`config.mk`:
```
export PLATFORM = ihp-sg13g2
export DESIGN_NAME = mem_stage
export DESIGN_NICKNAME = d
export VERILOG_FILES = /design/src/rtl/mem_stage.sv
export SDC_FILE = /design/constraint.sdc
export NUM_CORES = 1
export LEC_CHECK = 0
export BUFFER_PORTS_ARGS = -buffer_cell sg13g2_buf_4
export CAP_MARGIN = 25
export CORE_MARGIN = 17
export CORE_UTILIZATION = 36
export CTS_BUF_LIST = sg13g2_buf_8
export DETAILED_ROUTE_END_ITERATION = 12
export PLACE_DENSITY_LB_ADDON = 0.1
export SETUP_SLACK_MARGIN = 0.02
export SLEW_MARGIN = 20
export SYNTH_ARGS = -nofsm -noshare
export SYNTH_HDL_FRONTEND = slang
export SYNTH_SLANG_ARGS = --single-unit
```
`constraint.sdc`:
```
create_clock -name clk -period 2.5 [get_ports clk]
set_clock_uncertainty 0.2 [all_clocks]
set_input_delay 0.5 -clock clk [delete_from_list [all_inputs] [get_ports clk]]
set_output_delay 0.5 -clock clk [all_outputs]
set_load 0.02 [all_outputs]
```
`src/rtl/mem_stage.sv`:
```
// rtl/mem_stage.sv - MEM pipeline stage: bus load/store, lane extension, misalignment, MEM/WB register
module mem_stage #(
  parameter logic [2:0] EXP_MISA = 3'h5
) (
  input  logic        clk,
  input  logic        reset,
  input  logic        stall,
  input  logic        flush,
  output logic        busy,
  output logic [31:0] fwd_data,
  input  logic [31:0] ex_pc,
  input  logic        ex_en,
  input  logic        ex_br_flag,
  input  logic [3:0]  ex_mem_op,
  input  logic [31:0] ex_mem_wr_data,
  input  logic [1:0]  ex_ctrl_op,
  input  logic [4:0]  ex_dst_addr,
  input  logic        ex_gpr_we_,
  input  logic [2:0]  ex_exp_code,
  input  logic [31:0] ex_out,
  output logic        bus_req,
  input  logic        bus_grnt,
  output logic        bus_as,
  output logic        bus_rw,
  output logic [29:0] bus_addr,
  output logic [3:0]  bus_be,
  output logic [31:0] bus_wr_data,
  input  logic [31:0] bus_rd_data,
  input  logic        bus_rdy,
  output logic [31:0] mem_pc,
  output logic        mem_en,
  output logic        mem_br_flag,
  output logic [1:0]  mem_ctrl_op,
  output logic [4:0]  mem_dst_addr,
  output logic        mem_gpr_we_,
  output logic [2:0]  mem_exp_code,
  output logic [31:0] mem_out
);

  localparam logic [3:0] OP_LW  = 4'd1;
  localparam logic [3:0] OP_LH  = 4'd2;
  localparam logic [3:0] OP_LHU = 4'd3;
  localparam logic [3:0] OP_LB  = 4'd4;
  localparam logic [3:0] OP_LBU = 4'd5;
  localparam logic [3:0] OP_SW  = 4'd6;
  localparam logic [3:0] OP_SH  = 4'd7;
  localparam logic [3:0] OP_SB  = 4'd8;

  typedef enum logic [1:0] {IDLE, REQ, ACCESS, HOLD} state_t;

  state_t      state, next_state;
  logic        is_word, is_half, is_byte, is_load, is_store, is_mem;
  logic        misaligned, access_pending, misa_hit;
  logic        start, done, load_en;
  logic [3:0]  be_c;
  logic [31:0] wr_data_c;
  logic [31:0] rd_src, load_data, result;
  logic [7:0]  rd_byte;
  logic [15:0] rd_half;
  logic [31:0] hold_q;
  logic        flushed_q;

  // Decode the memory op, access size, alignment and lane placement of store data
  always_comb begin
    is_word    = (ex_mem_op == OP_LW) || (ex_mem_op == OP_SW);
    is_half    = (ex_mem_op == OP_LH) || (ex_mem_op == OP_LHU) || (ex_mem_op == OP_SH);
    is_byte    = (ex_mem_op == OP_LB) || (ex_mem_op == OP_LBU) || (ex_mem_op == OP_SB);
    is_load    = (ex_mem_op >= OP_LW) && (ex_mem_op <= OP_LBU);
    is_store   = (ex_mem_op >= OP_SW) && (ex_mem_op <= OP_SB);
    is_mem     = is_load || is_store;
    misaligned = (is_word && (ex_out[1:0] != 2'b00)) || (is_half && ex_out[0]);
    // An entry that already carries an exception never touches the bus
    access_pending = ex_en && is_mem && !misaligned && (ex_exp_code == 3'h0);
    misa_hit       = ex_en && is_mem && misaligned && (ex_exp_code == 3'h0);
    be_c = 4'h0;
    if (is_word)      be_c = 4'hF;
    else if (is_half) be_c = ex_out[1] ? 4'b1100 : 4'b0011;
    else if (is_byte) be_c = 4'b0001 << ex_out[1:0];
    wr_data_c = ex_mem_wr_data;
    if (is_byte)      wr_data_c = {4{ex_mem_wr_data[7:0]}};
    else if (is_half) wr_data_c = {2{ex_mem_wr_data[15:0]}};
  end

  // Select the addressed lane of the read data and extend it; HOLD replays the captured word
  always_comb begin
    rd_src = (state == HOLD) ? hold_q : bus_rd_data;
    case (ex_out[1:0])
      2'd0:    rd_byte = rd_src[7:0];
      2'd1:    rd_byte = rd_src[15:8];
      2'd2:    rd_byte = rd_src[23:16];
      default: rd_byte = rd_src[31:24];
    endcase
    rd_half = ex_out[1] ? rd_src[31:16] : rd_src[15:0];
    case (ex_mem_op)
      OP_LB:   load_data = {{24{rd_byte[7]}}, rd_byte};
      OP_LBU:  load_data = {24'h0, rd_byte};
      OP_LH:   load_data = {{16{rd_half[15]}}, rd_half};
      OP_LHU:  load_data = {16'h0, rd_half};
      default: load_data = rd_src;
    endcase
    result   = (access_pending && is_load) ? load_data : ex_out;
    fwd_data = result;
  end

  // Bus access sequencer: next state, busy and the start/complete strobes
  always_comb begin
    next_state = state;
    busy       = 1'b0;
    start      = 1'b0;
    done       = 1'b0;
    case (state)
      IDLE: begin
        if (access_pending) begin
          busy       = 1'b1;
          start      = 1'b1;
          next_state = REQ;
        end
      end
      REQ: begin
        busy = 1'b1;
        if (bus_grnt) next_state = ACCESS;
      end
      ACCESS: begin
        if (bus_rdy) begin
          done       = 1'b1;
          next_state = stall ? HOLD : IDLE;
        end else begin
          busy = 1'b1;
        end
      end
      HOLD: begin
        if (!stall) next_state = IDLE;
      end
      default: next_state = IDLE;
    endcase
    load_en = !stall && !busy;
  end

  // State register, read-data hold register and the sticky flush seen during an access
  always_ff @(posedge clk or negedge reset) begin
    if (!reset) begin
      state     <= IDLE;
      hold_q    <= 32'h0;
      flushed_q <= 1'b0;
    end else begin
      state <= next_state;
      if (done) hold_q <= bus_rd_data;
      if (load_en)                                 flushed_q <= 1'b0;
      else if (flush && (busy || state == HOLD))   flushed_q <= 1'b1;
    end
  end

  // Registered bus outputs: launched on entry to REQ, cleared when the access completes
  always_ff @(posedge clk or negedge reset) begin
    if (!reset) begin
      bus_req     <= 1'b0;
      bus_as      <= 1'b0;
      bus_rw      <= 1'b0;
      bus_addr    <= 30'h0;
      bus_be      <= 4'h0;
      bus_wr_data <= 32'h0;
    end else begin
      bus_as <= (state == REQ) && bus_grnt;
      if (start) begin
        bus_req     <= 1'b1;
        bus_rw      <= is_load;
        bus_addr    <= ex_out[31:2];
        bus_be      <= be_c;
        bus_wr_data <= is_store ? wr_data_c : 32'h0;
      end else if (done) begin
        bus_req     <= 1'b0;
        bus_rw      <= 1'b0;
        bus_addr    <= 30'h0;
        bus_be      <= 4'h0;
        bus_wr_data <= 32'h0;
      end
    end
  end

  // MEM/WB register: flush (now or remembered from the access) invalidates, else load when free
  always_ff @(posedge clk or negedge reset) begin
    if (!reset) begin
      mem_pc       <= 32'h0;
      mem_en       <= 1'b0;
      mem_br_flag  <= 1'b0;
      mem_ctrl_op  <= 2'h0;
      mem_dst_addr <= 5'h0;
      mem_gpr_we_  <= 1'b1;
      mem_exp_code <= 3'h0;
      mem_out      <= 32'h0;
    end else if (flush || (flushed_q && load_en)) begin
      mem_en       <= 1'b0;
      mem_gpr_we_  <= 1'b1;
      mem_exp_code <= 3'h0;
      mem_br_flag  <= 1'b0;
      mem_ctrl_op  <= 2'h0;
    end else if (load_en) begin
      mem_pc       <= ex_pc;
      mem_en       <= ex_en;
      mem_br_flag  <= ex_br_flag;
      mem_ctrl_op  <= ex_ctrl_op;
      mem_dst_addr <= ex_dst_addr;
      mem_gpr_we_  <= (!ex_en || misa_hit) ? 1'b1 : ex_gpr_we_;
      mem_exp_code <= misa_hit ? EXP_MISA : ex_exp_code;
      mem_out      <= result;
    end
  end

endmodule
```
==> run_results.csv, run 1 <==
group,metric,value,unit
detailed_routing,drtAntennaViolNets,0,
detailed_routing,vias,8683,
detailed_routing,drc_errors,0,
global_routing,grt_pass1_wl,69400,µm
sta,slew_headroom,0.730,
placement,globalplace.congestion,0.557,
sta,rsz0062_at_grt,"yes",
floorplanning,rows,57,
floorplanning,dieArea,63300,µm²
worst_setup_path,critical_path.cell_chain,"buf_16, or3_1, or2_1, a221oi_1, nand2_2, buf_8, buf_8, nor3_2, buf_2, buf_1, buf_1, buf_1, buf_1, buf_1, buf_1, buf_1, buf_1, buf_1, buf_1, buf_1, buf_1, o21ai_1",
clocking,root_buffer,"buf_8",
final_layout,final_area,24700,µm²
floorplanning,dieWidth,252,µm
power,power,11.1,mW
final_layout,final_common_cell,"buf_4",
sta,maxSlewViolCount,0,
placement,dp_slack,-72.8,ps
sta,min_period,2480,ps
power,powerDensity,450,nW/µm²
clocking,insertion_delay,300,ps
global_routing,grt_remaining_overflow,0,
detailed_routing,wl_per_cell,31.9,µm
global_routing,grt_use_total,0.0966,
synthesis,syn_area,17000,µm²
floorplanning,fp.dieH,252,µm
worst_setup_path,ff2ff_setup_slack,150,ps
worst_setup_path,crit_slowest_cell,"a221oi_1",
sta,setup_viol,0,
detailed_routing,first_pass_iters,4,
synthesis,yosysWarnings,1,
clocking,cts_made_buffers,49,
clocking,clock_sinks,181,
final_layout,n_antenna_cell,0,
clocking,clkTransAtPathRegs,30,ps
worst_setup_path,crit_start,"ex_mem_op[2]",
detailed_routing,viasPerCell,5.82,
synthesis,synth_seq_cells,181,
worst_setup_path,worstReg2RegStart,"state[0]",
job,maxCapViolations,0,
synthesis,synth_sequential_area_ratio,0.520,
worst_setup_path,cpPeakStageDelay,190,ps
synthesis,syn_inst,953,
worst_setup_path,crit_path_start_kind,"primary input",
outcome,status,"complete, but fails checks",
min_path,hp-class,"register to register",
final_layout,area.growth.synth_to_final,44.8,%
synthesis,synthTopCellsByArea,"dfrbpq_1 52%, mux2_1 13%, o21ai_1 7.8%",
placement,portBuffers,329,
final_layout,layout-drive-gt1-share,0.320,
final_layout,fin_cells,1492,
synthesis,synth_cell_types,30,
sta,fmax,403,MHz
worst_setup_path,critPathCaptureType,"register",
floorplanning,io_pins,330,
floorplanning,nWellTaps,0,
floorplanning,design.core.area,46700,µm²
power,ir_worst_vdd,16200,µV
placement,hpwl,38900,µm
final_layout,final_cell_mix,"333 x buf_4, 179 x dfrbpq_1, 159 x buf_1, 147 x o21ai_1, 125 x mux2_1",
synthesis,yosysTopAreaCell,"dfrbpq_1",
worst_setup_path,crit_required,2490,ps
detailed_routing,drt_iter0_drc,349,
global_routing,first_global_vias,9332,
sta,fanout_violations,1,
global_routing,grt_max_degree,17,
worst_setup_path,path_max_fanout,8,
final_layout,utilization,0.528,
sta,fin_ws,20.0,ps
sta,setup-tns-final,0,ps
global_routing,antenna_found_initial,0,
placement,placed_area,22700,µm²
sta,finalCritPeriodShare,0.992,
worst_setup_path,crit_type,"primary input to register",
synthesis,syn-num-nets,1104,
placement,place_inst,1399,
worst_setup_path,rr_worst_depth,20,
sta,finalHoldViolCount,0,
sta,tightest_slew,678,ps
worst_setup_path,crit_end,"mem_out[5]",
final_layout,final_nets,1634,
synthesis,syn_avg_cell_area,17.9,µm²
sta,fin_hold_ws,82.3,ps
clocking,cts_buffer_depth,3,
worst_setup_path,critPathArrivalTime,2470,ps
clocking,h-tree-depth,5,
floorplanning,start_util,0.365,
outcome,violations,"fanout limit",
detailed_routing,totalWireLength,47700,µm
worst_setup_path,r2r-end,"mem_out[5]",
clocking,tritoncts,"done",
worst_setup_path,crit_path_frequent_cell,"buf_1",
synthesis,synth_top_area_frac,0.520,
power,power.leakage,1580,nW
flip-flops by register name, summed over array words and instances, names as in the netlist:
signal and count:
mem_out 32, bus_be 4, state 2, bus_as 1, mem_br_flag 1, mem_pc 32, mem_ctrl_op 2, hold_q 32
bus_req 1, mem_gpr_we_ 1, bus_addr 30, bus_rw 1, flushed_q 1, mem_exp_code 3, bus_wr_data 32, mem_dst_addr 5
mem_en 1
power by group:
part / switching [mW] / internal, mW
Sequential: 0.354 / 5.24
Clock: 0.895 / 1.45
Combinational: 1.46 / 1.71
Total: 2.71 / 8.40
area by class of cell:
cell class | instances | area [µm²]
Clock buffer | 49 | 1160
Inverter | 66 | 359
Fill cell | 2634 | 22100
Multi-Input combinational cell | 629 | 7190
Timing Repair Buffer | 556 | 7050
Clock inverter | 11 | 59.9
Sequential cell | 181 | 8870
cell usage after synthesis:
cell type / count
a21o_1: 10
a21oi_1: 55
a21oi_2: 1
a221oi_1: 21
a22oi_1: 15
and2_1: 12
and3_1: 6
and4_1: 1
buf_1: 25
buf_2: 32
buf_4: 17
buf_8: 3
dfrbpq_1: 181
inv_1: 66
mux2_1: 125
mux4_1: 7
nand2_1: 114
nand2_2: 1
nand2b_1: 36
nand3_1: 18
nand4_1: 2
nor2_1: 23
nor2b_1: 13
nor3_1: 10
nor3_2: 1
nor4_1: 3
o21ai_1: 147
or2_1: 6
or3_1: 1
or4_1: 1
cell families after synthesis:
| group | after synthesis | share of synthesized area |
|---|---|---|
| AO/OA/AOI/OAI | 249 | 0.143 |
| AND/OR/NAND/NOR | 248 | 0.121 |
| flip-flops | 181 | 0.520 |
| buffers and inverters | 143 | 0.0674 |
| multiplexers | 132 | 0.149 |
what timing repair did:
action	4_1_cts	5_1_grt
setup buffers	3	30
gates resized for setup	18	58
pin swaps	4	19
endpoints found under the setup margin	28	32
hold buffers	0	0
worst max-delay path: cells and delay by family:
family | cells | cell delay (ps)
compound gates | 2 | 250
buf+inv | 16 | 1160
simple gates | 4 | 540
worst min path at each step:
| stage | start | endpoint | slack [ps] | cells after the start |
|---|---|---|---|---|
| 2_1_floorplan | flushed_q | flushed_q | 80 | 2 |
| 3_3_place_gp | bus_wr_data[20] | bus_wr_data[20] | 80 | 2 |
| 3_5_place_dp | bus_wr_data[21] | bus_wr_data[21] | 80 | 2 |
| 4_1_cts | bus_wr_data[11] | bus_wr_data[11] | 90 | 2 |
| 5_1_grt | ex_out[12] | bus_addr[10] | 100 | 3 |
| 6_report | bus_wr_data[24] | bus_wr_data[24] | 80 | 2 |
routing by layer:
metal   wire length [µm]  global-route usage  vias up
Metal2             23500               0.218     4051
Metal5                 8                   0        -
Metal3             23600               0.172      110
Metal1                 -                   -     4518
Metal4               532            0.000344        4
No activity file was read; power rests on OpenSTA's default activity.
==> inputs of run 2 (changes only) <==
--- a/config.mk
+++ b/config.mk
@@ -11,7 +11,6 @@
 export CORE_UTILIZATION = 36
 export CTS_BUF_LIST = sg13g2_buf_8
 export DETAILED_ROUTE_END_ITERATION = 12
-export PLACE_DENSITY_LB_ADDON = 0.1
 export SETUP_SLACK_MARGIN = 0.02
 export SLEW_MARGIN = 20
 export SYNTH_ARGS = -nofsm -noshare
==> run_results.csv, run 2 (same netlist as run 1, synthesis figures left out) <==
group,metric,value,unit
floorplanning,io_pins,330,
global_routing,use_metal3,0.180,
job,maxCapViolations,0,
clocking,clock_sinks,181,
worst_setup_path,critPathBufInv,7,
worst_setup_path,critPathArrivalTime,1980,ps
clocking,insertion_delay,310,ps
global_routing,antenna_found_initial,0,
detailed_routing,drt_iter0_drc,517,
sta,finalHoldViolCount,0,
global_routing,grt_max_degree,17,
sta,rsz0062_at_grt,"yes",
worst_setup_path,critical_path.cell_chain,"buf_16, buf_8, nand2b_1, a221oi_1, buf_1, a221oi_1, nand2_2, buf_8, buf_16, buf_1, a221oi_1, a21oi_1, buf_4",
min_path,hold_path_end,"bus_wr_data[6]",
floorplanning,rows,57,
sta,min_period,2680,ps
placement,placed_area,22600,µm²
worst_setup_path,rr_worst_depth,17,
detailed_routing,first_pass_iters,4,
global_routing,grt_pass1_wl,72600,µm
worst_setup_path,worstReg2RegStart,"state[1]",
global_routing,metal2_usage,0.231,
power,powerDensity,444,nW/µm²
min_path,hp-class,"register to register",
global_routing,grtUsagemetal4,0.00144,
power,power.leakage,1560,nW
worst_setup_path,crit_path_frequent_cell,"a221oi_1",
worst_setup_path,crit_slowest_cell,"a221oi_1",
final_layout,final_common_cell,"buf_4",
clocking,cts_made_buffers,49,
placement,dp_slack,-118,ps
final_layout,final_cell_mix,"329 x buf_4, 221 x buf_1, 180 x dfrbpq_1, 147 x o21ai_1, 125 x mux2_1",
sta,finalCritPeriodShare,1.07,
power,power,11.2,mW
worst_setup_path,cpPeakStageDelay,300,ps
detailed_routing,wl_metal2,24100,µm
global_routing,grt_use_total,0.102,
global_routing,first_global_vias,9505,
detailed_routing,wl_metal3,25000,µm
placement,portBuffers,329,
worst_setup_path,crit_path_start_kind,"primary input",
final_layout,area.growth.synth_to_final,47.6,%
sta,maxSlewViolCount,0,
clocking,root_buffer,"buf_8",
placement,globalplace.congestion,0.604,
worst_setup_path,crit_type,"primary input to output pin",
sta,tightest_slew,412,ps
floorplanning,dieArea,63300,µm²
min_path,holdCritStartpoint,"bus_wr_data[6]",
final_layout,layout-drive-gt1-share,0.309,
detailed_routing,drc_errors,0,
floorplanning,fp.dieH,252,µm
floorplanning,nWellTaps,0,
detailed_routing,viasPerCell,5.86,
global_routing,grt_remaining_overflow,0,
final_layout,final_nets,1684,
detailed_routing,drtAntennaViolNets,0,
placement,hpwl,40700,µm
worst_setup_path,critPathCaptureType,"output pin",
floorplanning,start_util,0.365,
clocking,clkTransAtPathRegs,30,ps
clocking,cts_buffer_depth,3,
worst_setup_path,path_max_fanout,6,
clocking,h-tree-depth,5,
worst_setup_path,crit_required,1800,ps
outcome,status,"complete, but fails checks",
outcome,violations,"fanout limit, setup timing",
sta,fmax,373,MHz
sta,fin_ws,-180,ps
final_layout,utilization,0.538,
clocking,tritoncts,"done",
floorplanning,design.core.area,46700,µm²
worst_setup_path,cpLargestDelayFamily,"compound AO/OA/AOI/OAI gates",
final_layout,n_antenna_cell,0,
worst_setup_path,ff2ff_setup_slack,240,ps
worst_setup_path,r2r-end,"mem_out[19]",
floorplanning,dieWidth,252,µm
final_layout,final_area,25200,µm²
sta,slew_headroom,0.836,
detailed_routing,totalWireLength,50500,µm
final_layout,fin_cells,1542,
min_path,hold_depth,2,
power,ir_worst_vdd,13600,µV
global_routing,grt.busiest_layer,"Metal2",
detailed_routing,wl_per_cell,32.7,µm
detailed_routing,wl_metal4,1310,µm
detailed_routing,vias,9037,
placement,place_inst,1393,
sta,setup_viol,32,
sta,fanout_violations,1,
[run 2: cell types whose count changed in the layout (fill, tap and decap cells not counted), moves of 2 or more]
cell     previous run  this run
nor2_2              2         0
buf_8              75        72
buf_1             159       221
buf_4             333       329
nor3_2              9        11
a21oi_1            46        36
buf_2              35        26
nor2_1             21        23
buf_16              3         7
inv_1              77        75
inv_2               0         2
a21oi_2            10        20
nor3_1              2         0
[run 2: cell type report]
cell class	count	area (µm²)
fillers	2555	21600
flip-flops and latches	181	8870
repair buffers	606	7480
multi-input cells	629	7240
clock buffers	49	1160
inverters	66	363
clock inverters	11	59.9
[run 2: layer usage]
metal	vias to the layer above	part of all wire
Metal1	4608	-
Metal2	4185	0.48
Metal3	240	0.50
Metal4	4	0.026
Metal5	-	0.00059
[run 2: tightest hold or removal path, delay by kind of cell (launching register included)]
kind               cells  cell delay [ps]
AOI/OAI and AO/OA      1               40
and+or+nand+nor        1               40
DFF                    1              180
[run 2: metrics by stage]
step / hold slack, ps / TNS (ps)
floorplan: 77.9 / 0
global placement: 75.6 / -1690
detailed placement: 78.1 / -3100
CTS: 87.1 / 0
global route: 106 / -4090
finish: 85.8 / -2230
[run 2: how the worst max path moves through the flow]
stage / end / startpoint / cells past startpoint
global placement: fwd_data[18] / ex_mem_op[2] / 9
floorplan: fwd_data[1] / ex_mem_op[1] / 11
finish: fwd_data[28] / ex_mem_op[0] / 13
global route: fwd_data[31] / ex_mem_op[0] / 14
detailed placement: mem_out[29] / ex_mem_op[2] / 13
CTS: fwd_data[21] / ex_mem_op[0] / 11
[run 2: timing repair]
item                       CTS  global route
hold buffers                 0             0
setup endpoints to repair   32            40
resized for setup           49            44
pin swaps                   11            22
setup buffers               81            28
[run 2: where the power goes]
group | switching, mW | total, mW | internal, mW
registers | 0.366 | 5.60 | 5.24
logic | 1.52 | 3.22 | 1.70
clock network | 0.902 | 2.35 | 1.45
total | 2.79 | 11.2 | 8.38
==> inputs of run 3 (changes only) <==
--- a/config.mk
+++ b/config.mk
@@ -5,13 +5,14 @@
 export SDC_FILE = /design/constraint.sdc
 export NUM_CORES = 1
 export LEC_CHECK = 0
-export BUFFER_PORTS_ARGS = -buffer_cell sg13g2_buf_4
 export CAP_MARGIN = 25
 export CORE_MARGIN = 17
 export CORE_UTILIZATION = 36
 export CTS_BUF_LIST = sg13g2_buf_8
 export DETAILED_ROUTE_END_ITERATION = 12
+export DONT_BUFFER_PORTS = 1
 export SETUP_SLACK_MARGIN = 0.02
+export SKIP_CTS_REPAIR_TIMING = 1
 export SLEW_MARGIN = 20
 export SYNTH_ARGS = -nofsm -noshare
 export SYNTH_HDL_FRONTEND = slang
==> run_results.csv, run 3 (same netlist as run 1, synthesis figures left out) <==
group,metric,value,unit
outcome,status,"complete, but fails checks",
outcome,violations,"fanout limit",
final_layout,final_area,19200,µm²
clocking,cts_made_buffers,49,
detailed_routing,totalWireLength,44600,µm
floorplanning,fp.dieH,252,µm
clocking,h-tree-depth,5,
detailed_routing,wl_metal4,601,µm
placement,hpwl,35500,µm
detailed_routing,drc_errors,0,
worst_setup_path,rr_worst_depth,10,
floorplanning,io_pins,330,
placement,portBuffers,0,
final_layout,final_cell_mix,"179 x dfrbpq_1, 147 x o21ai_1, 122 x mux2_1, 113 x nand2_1, 93 x buf_1",
final_layout,area.growth.synth_to_final,12.6,%
power,power.leakage,1840,nW
sta,fin_ws,38.5,ps
final_layout,layout-drive-gt1-share,0.134,
detailed_routing,wl_metal3,23000,µm
global_routing,grt_max_degree,182,
sta,maxSlewViolCount,0,
floorplanning,design.core.area,46700,µm²
worst_setup_path,worstReg2RegStart,"state[0]",
sta,finalCritPeriodShare,0.985,
sta,tightest_slew,447,ps
floorplanning,nWellTaps,0,
detailed_routing,first_pass_iters,4,
detailed_routing,drtAntennaViolNets,0,
sta,fanout_violations,1,
clocking,root_buffer,"buf_8",
min_path,hold_path_end,"bus_addr[23]",
worst_setup_path,r2r-end,"mem_pc[1]",
sta,min_period,2460,ps
final_layout,fill_cells,2815,
global_routing,antenna_found_initial,0,
placement,place_inst,1007,
sta,finalHoldViolCount,0,
worst_setup_path,ff2ff_setup_slack,670,ps
floorplanning,dieWidth,252,µm
clocking,cts_buffer_depth,3,
worst_setup_path,crit_type,"primary input to output pin",
placement,globalplace.congestion,0.634,
sta,rsz0062_at_grt,"yes",
job,maxCapViolations,0,
floorplanning,rows,57,
final_layout,final_nets,1239,
global_routing,first_global_vias,7529,
power,ir_worst_vdd,7860,µV
detailed_routing,vias,7469,
placement,placed_area,17400,µm²
worst_setup_path,crit_required,1800,ps
global_routing,grt_pass1_wl,62200,µm
min_path,holdCritStartpoint,"ex_out[25]",
detailed_routing,viasPerCell,6.81,
final_layout,final_common_cell,"dfrbpq_1",
worst_setup_path,critPathCaptureType,"output pin",
detailed_routing,wl_per_cell,40.7,µm
power,powerDensity,530,nW/µm²
detailed_routing,drt_iter0_drc,370,
sta,fmax,406,MHz
global_routing,grt_use_total,0.0890,
worst_setup_path,crit_path_start_kind,"primary input",
final_layout,fin_cells,1097,
floorplanning,start_util,0.365,
worst_setup_path,path_max_fanout,9,
global_routing,grt_remaining_overflow,0,
sta,slew_headroom,0.822,
floorplanning,dieArea,63300,µm²
sta,setup_viol,0,
final_layout,n_antenna_cell,0,
clocking,insertion_delay,310,ps
detailed_routing,wl_metal2,21000,µm
min_path,hp-class,"primary input to register",
min_path,hold_depth,2,
clocking,tritoncts,"done",
placement,dp_slack,60.0,ps
power,power,10.2,mW
detailed_routing,top_layer,"Metal5",
worst_setup_path,critPathArrivalTime,1760,ps
clocking,clock_sinks,181,
clocking,clkTransAtPathRegs,30,ps
-- run 3: cell count changes in the layout (fill, tap and decap cells not counted), moves of 7 or more --
cell	previous run	this run
buf_8	72	61
nor3_1	0	7
buf_2	26	35
nor3_2	11	4
buf_16	7	0
buf_1	221	93
buf_4	329	21
-- run 3: worst max-delay path by stage --
stage	from	to	slack (ps)	cells after the start
2_1_floorplan	ex_mem_op[1]	fwd_data[1]	60	11
3_3_place_gp	ex_mem_op[2]	fwd_data[21]	80	9
3_5_place_dp	ex_mem_op[2]	fwd_data[24]	60	9
4_1_cts	state[1]	fwd_data[3]	-200	8
5_1_grt	state[0]	fwd_data[30]	-50	11
6_report	ex_mem_op[0]	fwd_data[30]	40	10
-- run 3: area by class of cell --
cell class                      count  area, µm²  area share
Sequential cell                   181       8870       0.462
Multi-Input combinational cell    629       7170       0.373
Timing Repair Buffer              161       1580      0.0823
Clock inverter                     11       59.9     0.00312
Clock buffer                       49       1160      0.0602
Inverter                           66        359      0.0187
-- run 3: per-layer routing --
layer | vias to the layer above | GRT usage
Metal5 | - | 0
Metal2 | 3614 | 0.192
Metal3 | 128 | 0.165
Metal4 | 2 | 0.000138
Metal1 | 3725 | -
-- run 3: where the power goes --
| group | total, mW | switching [mW] | internal (mW) |
|---|---|---|---|
| Clock | 2.35 | 0.896 | 1.45 |
| Sequential | 6.11 | 0.866 | 5.25 |
| Combinational | 1.71 | 0.762 | 0.948 |
-- run 3: metrics by stage --
step | hold slack, ps | util | TNS (ps)
3_3_place_gp | 88.8 | 0.373 | 0
3_5_place_dp | 91.7 | 0.373 | 0
4_1_cts | 62.2 | 0.399 | -3400
2_1_floorplan | 77.9 | - | 0
6_report | 85.1 | 0.411 | 0
5_1_grt | 53.2 | 0.411 | -238
-- run 3: worst max-delay path, cell delays in order --
cell and delay (ps):
nand2b_1 100, a221oi_1 230, a221oi_1 160, nand2_1 70
buf_4 120, buf_4 110, buf_2 130, buf_2 160
a21oi_2 100, buf_8 90
